File: config.mk
export PLATFORM = asap7
export DESIGN_NAME = systolic_ctrl
export DESIGN_NICKNAME = d
export VERILOG_FILES = /design/src/rtl/npu_pkg.sv /design/src/rtl/systolic_ctrl_counter.sv /design/src/rtl/systolic_ctrl.sv
export SDC_FILE = /design/constraint.sdc
export NUM_CORES = 1
export LEC_CHECK = 0
export BUFFER_PORTS_ARGS = -buffer_cell BUFx2_ASAP7_75t_R
export CORE_UTILIZATION = 57
export CORNER = TC
export DETAILED_ROUTE_END_ITERATION = 8
export GPL_TIMING_DRIVEN = 0
export PLACE_DENSITY = 0.83
export SLEW_MARGIN = 20
export SYNTH_ARGS = -nofsm -noshare
export SYNTH_HDL_FRONTEND = slang
export SYNTH_SLANG_ARGS = --single-unit
File: constraint.sdc
# times in ps, capacitances in fF
create_clock -name clk -period 640 [get_ports clk]
set_clock_uncertainty 20 [all_clocks]
set_input_delay 128 -clock clk [delete_from_list [all_inputs] [get_ports clk]]
set_output_delay 128 -clock clk [all_outputs]
set_load 10 [all_outputs]
File: src/rtl/npu_pkg.sv
// Shared NPU core types: systolic op codes and the tile sequencer state encoding.
package npu_pkg;

    typedef logic [2:0] op_t;

    localparam op_t OP_NOP   = 3'd0;
    localparam op_t OP_CLEAR = 3'd1;
    localparam op_t OP_MAC   = 3'd2;

    typedef enum logic [2:0] {
        IDLE,
        CLEAR,
        STREAM,
        DRAIN,
        WRITE,
        DONE
    } state_t;

endpackage

File: src/rtl/systolic_ctrl_counter.sv
// ctrl_counter: loadable, enabled up-counter with a terminal-count compare.
module ctrl_counter #(
    parameter int W = 4
) (
    input  logic         i_clk,
    input  logic         i_reset,
    input  logic         i_load,
    input  logic [W-1:0] i_load_val,
    input  logic         i_en,
    input  logic [W-1:0] i_limit,
    output logic [W-1:0] o_cnt,
    output logic         o_tc
);

    logic [W-1:0] r_cnt;

    always_ff @(posedge i_clk) begin
        if (i_reset)     r_cnt <= '0;
        else if (i_load) r_cnt <= i_load_val;
        else if (i_en)   r_cnt <= r_cnt + 1'b1;
    end

    assign o_cnt = r_cnt;
    assign o_tc  = (r_cnt == i_limit);

endmodule

File: src/rtl/systolic_ctrl.sv
// Tile sequencer for the systolic array: clear, stream k_len vectors, drain, write ARRAY_N results.
// Optional SYSTOLIC_CTRL_PERF_CNT_EN adds busy-cycle and write-stall counters.
module systolic_ctrl
    import npu_pkg::*;
#(
    parameter int ARRAY_N      = 16,
    parameter int ARRAY_M      = 16,
    parameter int ADDR_WIDTH   = 10,
    parameter int K_WIDTH      = 10,
    parameter int DRAIN_CYCLES = ARRAY_N + ARRAY_M + 4
) (
    input  logic                  clk,
    input  logic                  reset,
    input  logic                  start,
    input  logic [K_WIDTH-1:0]    k_len,
    input  logic [ADDR_WIDTH-1:0] ibuf_base,
    input  logic [ADDR_WIDTH-1:0] wbuf_base,
    input  logic [ADDR_WIDTH-1:0] obuf_base,
    output logic                  busy,
    output logic                  ibuf_rd_en,
    output logic                  wbuf_rd_en,
    output logic [ADDR_WIDTH-1:0] ibuf_rd_addr,
    output logic [ADDR_WIDTH-1:0] wbuf_rd_addr,
    output logic [2:0]            op_signal,
    output logic                  obuf_wr_en,
    output logic [ADDR_WIDTH-1:0] obuf_wr_addr,
    input  logic                  obuf_wr_ready,
`ifdef SYSTOLIC_CTRL_PERF_CNT_EN
    output logic [31:0]           perf_cycle_cnt,
    output logic [31:0]           perf_stall_cnt,
`endif
    output logic                  done
);

    localparam int DCW = $clog2(DRAIN_CYCLES + 1);
    localparam int WCW = $clog2(ARRAY_N + 1);

    state_t                r_state;
    op_t                   r_op;
    logic                  r_busy, r_done, r_rd_en, r_wr_en;
    logic [K_WIDTH-1:0]    r_k_len;
    logic [ADDR_WIDTH-1:0] r_ibuf_base, r_wbuf_base, r_obuf_base;

    logic                  w_accept;
    logic [K_WIDTH-1:0]    w_k_cnt;
    logic [DCW-1:0]        w_dr_cnt;
    logic [WCW-1:0]        w_wr_cnt;
    logic                  w_k_tc, w_dr_tc, w_wr_tc, w_wr_fire;

    assign w_accept  = (r_state == IDLE) && start;
    assign w_wr_fire = (r_state == WRITE) && r_wr_en && obuf_wr_ready;

    ctrl_counter #(.W(K_WIDTH)) u_k_cnt (
        .i_clk(clk), .i_reset(reset), .i_load(w_accept), .i_load_val('0),
        .i_en(r_state == STREAM), .i_limit(r_k_len - 1'b1),
        .o_cnt(w_k_cnt), .o_tc(w_k_tc)
    );

    // Counts from DRAIN entry (the last-MAC cycle), so DRAIN_CYCLES full cycles follow that MAC.
    ctrl_counter #(.W(DCW)) u_dr_cnt (
        .i_clk(clk), .i_reset(reset), .i_load(w_accept), .i_load_val('0),
        .i_en(r_state == DRAIN), .i_limit(DCW'(DRAIN_CYCLES)),
        .o_cnt(w_dr_cnt), .o_tc(w_dr_tc)
    );

    ctrl_counter #(.W(WCW)) u_wr_cnt (
        .i_clk(clk), .i_reset(reset), .i_load(w_accept), .i_load_val('0),
        .i_en(w_wr_fire), .i_limit(WCW'(ARRAY_N - 1)),
        .o_cnt(w_wr_cnt), .o_tc(w_wr_tc)
    );

    always_ff @(posedge clk) begin
        if (reset) begin
            r_state     <= IDLE;
            r_op        <= OP_NOP;
            r_busy      <= 1'b0;
            r_done      <= 1'b0;
            r_rd_en     <= 1'b0;
            r_wr_en     <= 1'b0;
            r_k_len     <= '0;
            r_ibuf_base <= '0;
            r_wbuf_base <= '0;
            r_obuf_base <= '0;
        end else begin
            r_done <= 1'b0;
            // 1-deep valid delay: MAC lines up with buffer read data.
            r_op   <= r_rd_en ? OP_MAC : OP_NOP;
            case (r_state)
                IDLE: if (start) begin
                    r_k_len     <= k_len;
                    r_ibuf_base <= ibuf_base;
                    r_wbuf_base <= wbuf_base;
                    r_obuf_base <= obuf_base;
                    if (k_len == '0) begin
                        r_state <= DONE;
                        r_done  <= 1'b1;
                    end else begin
                        r_state <= CLEAR;
                        r_busy  <= 1'b1;
                        r_op    <= OP_CLEAR;
                    end
                end
                CLEAR: begin
                    r_state <= STREAM;
                    r_rd_en <= 1'b1;
                end
                STREAM: if (w_k_tc) begin
                    r_state <= DRAIN;
                    r_rd_en <= 1'b0;
                end
                DRAIN: if (w_dr_tc) begin
                    r_state <= WRITE;
                    r_wr_en <= 1'b1;
                end
                // Enable drops after the last accepted write; the idle WRITE cycle then hands off to DONE.
                WRITE: begin
                    if (!r_wr_en) begin
                        r_state <= DONE;
                        r_done  <= 1'b1;
                        r_busy  <= 1'b0;
                    end else if (obuf_wr_ready && w_wr_tc) begin
                        r_wr_en <= 1'b0;
                    end
                end
                DONE:    r_state <= IDLE;
                default: r_state <= IDLE;
            endcase
        end
    end

    assign busy         = r_busy;
    assign done         = r_done;
    assign op_signal    = r_op;
    assign ibuf_rd_en   = r_rd_en;
    assign wbuf_rd_en   = r_rd_en;
    assign ibuf_rd_addr = r_ibuf_base + ADDR_WIDTH'(w_k_cnt);
    assign wbuf_rd_addr = r_wbuf_base + ADDR_WIDTH'(w_k_cnt);
    assign obuf_wr_en   = r_wr_en;
    assign obuf_wr_addr = r_obuf_base + ADDR_WIDTH'(w_wr_cnt);

`ifdef SYSTOLIC_CTRL_PERF_CNT_EN
    logic [31:0] r_perf_cyc, r_perf_stall;

    always_ff @(posedge clk) begin
        if (reset || w_accept) begin
            r_perf_cyc   <= '0;
            r_perf_stall <= '0;
        end else begin
            if (r_busy)
                r_perf_cyc <= r_perf_cyc + 32'd1;
            if ((r_state == WRITE) && r_wr_en && !obuf_wr_ready)
                r_perf_stall <= r_perf_stall + 32'd1;
        end
    end

    assign perf_cycle_cnt = r_perf_cyc;
    assign perf_stall_cnt = r_perf_stall;
`else
    // Counters absent in this build.
`endif

endmodule

==> results.py <==
metrics = {
    "yosys": {
        "avgSynthCellArea_um2": 0.136,
        "syn_inst": 439,
        "async_flop_share": 0,
        "synth_top_cell_by_area": "DFFHQNx1",
        "yosysWarnings": 1,
        "syn_area_um2": 59.8,
        "yosysSeqAreaShare": 0.342,
        "synth_nets": 488,
        "synth_seq_cells": 70,
        "synth_top_area_frac": 0.342,
        "synth_cell_types": 30,
        "ys.flop_type": "DFFHQNx1",
        "synth_area_leaders": "DFFHQNx1 (34%), OA211x2 (9.0%), XOR2x2 (8.6%), XNOR2x2 (8.3%), NAND2x1 (7.6%)",
    },
    "pwr": {
        "ir_drop_mv": 2.22,
        "power.total_uw": 427,
        "p_per_area_nw_per_um2": 6130,
        "p_leak_nw": 64.2,
    },
    "setup_path": {
        "rr_startpoint": "u_k_cnt.o_cnt[1]$_SDFFE_PP0P_",
        "worstRegToRegCells": 9,
        "worstSetupStartpointType": "flip-flop",
        "reg2reg_to": "u_k_cnt.o_cnt[9]$_SDFFE_PP0P_",
        "cp.required_ps": 492,
        "setup.worst_path.end_class": "primary output",
        "ff2ff_setup_slack_ps": 232,
        "cp.arrival_ps": 471,
        "crit_fanout": 10,
        "worst-setup-path-type": "reg2out",
    },
    "routing": {
        "wl_m4_um": 120,
        "avgViaCountPerCell": 6.97,
        "vias": 4265,
        "avgRoutedWirePerCell_um": 1.84,
        "finalWirelength_um": 1130,
        "postRouteAntennaNets": 0,
        "drc": 0,
        "dr_wl_m3_um": 536,
        "firstDrtPassIters": 2,
        "drtIter0Drc": 70,
        "m2_length_um": 426,
    },
    "clock_tree": {
        "clock-sinks": 70,
        "cts_htree_levels": 3,
        "cts_tree": "built",
        "worstSkewPairLatency_ps": 63,
        "numCtsBuffers": 9,
        "cts_max_path_buffers": 2,
        "cts-root-buf": "BUFx2",
        "clk_pin_slew_worst_paths_ps": 33,
        "cts_hold_buffers": 0,
    },
    "flow_run": {
        "cap_violations": 0,
    },
    "status": {
        "outcome": "completed",
    },
    "cells_and_area": {
        "postLayoutCellArea_um2": 69.6,
        "final_util": 0.683,
        "synthToLayoutAreaGrowth_pct": 16.5,
        "drive_above_1_share": 0.552,
        "most-common-layout-cells": "BUFx2 (119), DFFHQNx1 (70), NAND2x1 (52)",
        "fin_nets": 583,
        "antenna_cells": 0,
        "layout_commonest_cell": "BUFx2",
    },
    "sta": {
        "hold_viol": 0,
        "setup_viol": 0,
        "finalCriticalPeriod_ps": 619,
        "max_freq_mhz": 1620,
        "setup-tns-final_ps": 0,
        "rsz0062_at_grt": "false",
        "worst_slew_pin_slew_ps": 64.8,
        "timing.final.crit_share": 0.967,
        "max-slew-margin-rel": 0.797,
        "slew_violations": 0,
    },
    "hold_path": {
        "hold_class": "reg2reg",
        "hp-start": "u_dr_cnt.o_cnt[4]$_SDFFE_PP0P_",
        "min_path_cells": 2,
        "hold_end": "u_dr_cnt.o_cnt[4]$_SDFFE_PP0P_",
    },
    "place": {
        "place_hpwl_um": 879,
        "dpl_cell_area_um2": 67.8,
        "portBuffers": 80,
        "finalWeightedCongestion": 0.558,
    },
    "die": {
        "io_pins": 82,
        "initial_utilization": 0.586,
        "die_w_um": 12.2,
        "num_rows": 37,
        "die_area_um2": 150,
        "die_h_um": 12.2,
        "coreArea_um2": 102,
    },
    "grt": {
        "grt_pass1_wl_um": 1820,
        "overflow": 0,
        "grt_usage": 0.0936,
        "grt_pass1_vias": 4069,
        "grt_max_degree": 11,
    },
}
[cells in the mapped netlist (all sizes together) (2+ instances only)]
library cell and count:
DFFHQN 70, NAND2 52, OA211 46, INV 32
XOR2 32, BUF 31, XNOR2 31, MAJ 26
AND3 22, AND2 13, OR2 13, OR3 11
AO21 10, AND4 8, NOR2 7, FA 5
OAI21 5, OR4 5, OR5 5, AO221 3
AOI21 3, OA21 2, OA22 2
[cells by family (layout without fill, tap and decap cells)]
| group | count (synthesis) | after routing | share of synthesized area |
|---|---|---|---|
| flops | 70 | 70 | 0.342 |
| simple gates | 138 | 138 | 0.211 |
| compound gates | 73 | 73 | 0.141 |
| xor+xnor | 63 | 63 | 0.169 |
| other cells | 1 | 1 | 0.000732 |
| fa+ha+maj | 31 | 31 | 0.0742 |
| buf+inv | 63 | 162 | 0.0620 |
[registers in the layout, summed over array words and instances, names as in the netlist]
| register | cells |
|---|---|
| u_wr_cnt.o_cnt | 5 |
| r_k_len | 10 |
| busy | 1 |
| op_signal | 2 |
| obuf_wr_en | 1 |
| r_wbuf_base | 10 |
| r_ibuf_base | 10 |
| r_state | 3 |
| ibuf_rd_en | 1 |
| done | 1 |
| r_obuf_base | 10 |
| u_dr_cnt.o_cnt | 6 |
| u_k_cnt.o_cnt | 10 |
[timing repair]
item                                    4_1_cts  5_1_grt
endpoints found under the setup margin        1        1
resized for setup                             2        6
pin swaps                                     1        2
setup buffers                                 1        3
[worst max path at each step]
stage | endpoint | cells after the start | slack, ps | start
finish | ibuf_rd_addr[9] | 13 | 21 | u_k_cnt.o_cnt[0]$_SDFFE_PP0P_
global route | ibuf_rd_addr[9] | 13 | 2 | u_k_cnt.o_cnt[0]$_SDFFE_PP0P_
CTS | ibuf_rd_addr[9] | 13 | 0.3 | u_k_cnt.o_cnt[1]$_SDFFE_PP0P_
detailed placement | ibuf_rd_addr[9] | 13 | 53 | u_k_cnt.o_cnt[1]$_SDFFE_PP0P_
global placement | ibuf_rd_addr[9] | 13 | 57 | u_k_cnt.o_cnt[1]$_SDFFE_PP0P_
floorplan | ibuf_rd_addr[9] | 12 | 86 | u_k_cnt.o_cnt[1]$_SDFFE_PP0P_
[metrics by stage]
step	hold WS, ps	cells	setup WS [ps]
floorplan	46.6	439	86.4
global placement	48.8	593	56.6
detailed placement	50.3	593	53.4
CTS	50.1	609	0.268
global route	48.9	612	1.52
finish	49.8	612	21.2
[per-layer routing]
| layer | vias up | share of wire | track usage |
|---|---|---|---|
| M1 | 1667 | - | - |
| M2 | 2303 | 0.38 | 0.203 |
| M4 | 45 | 0.11 | 0.0356 |
| M3 | 250 | 0.48 | 0.187 |
| M5 | 0 | 0.037 | 0.0310 |
| M6 | 0 | 0 | 0 |
| M7 | - | 0 | 0 |
[worst max-delay path, stage by stage, from the launching register on]
cell and delay, ps:
DFFHQNx1 58, BUFx6f 26, NOR2x1 15, FAx1 24, INVx1 20, FAx1 26
MAJx2 35, MAJx2 31, MAJx2 30, MAJx2 31, MAJx2 29, MAJx2 28
XNOR2x2 30, BUFx6f 23
[final cells by class]
cell class	instances	area [µm²]
plain buffers	31	2.42
clock buffers	15	1.31
fillers	551	32.3
inverters	32	1.41
multi-input cells	305	35.6
flip-flops and latches	70	20.4
well taps	74	2.16
tie cells	1	0.0437
repair buffers	84	6.25
[where the power goes]
part	switching (mW)	leakage [nW]	total (mW)	internal, mW
Combinational	0.102	47.2	0.181	0.0794
Clock	0.0425	1.40	0.0733	0.0307
Sequential	0.0181	15.6	0.173	0.155
Total	0.162	64.2	0.427	0.265
Note: power is estimated with default switching activity, not from simulation.
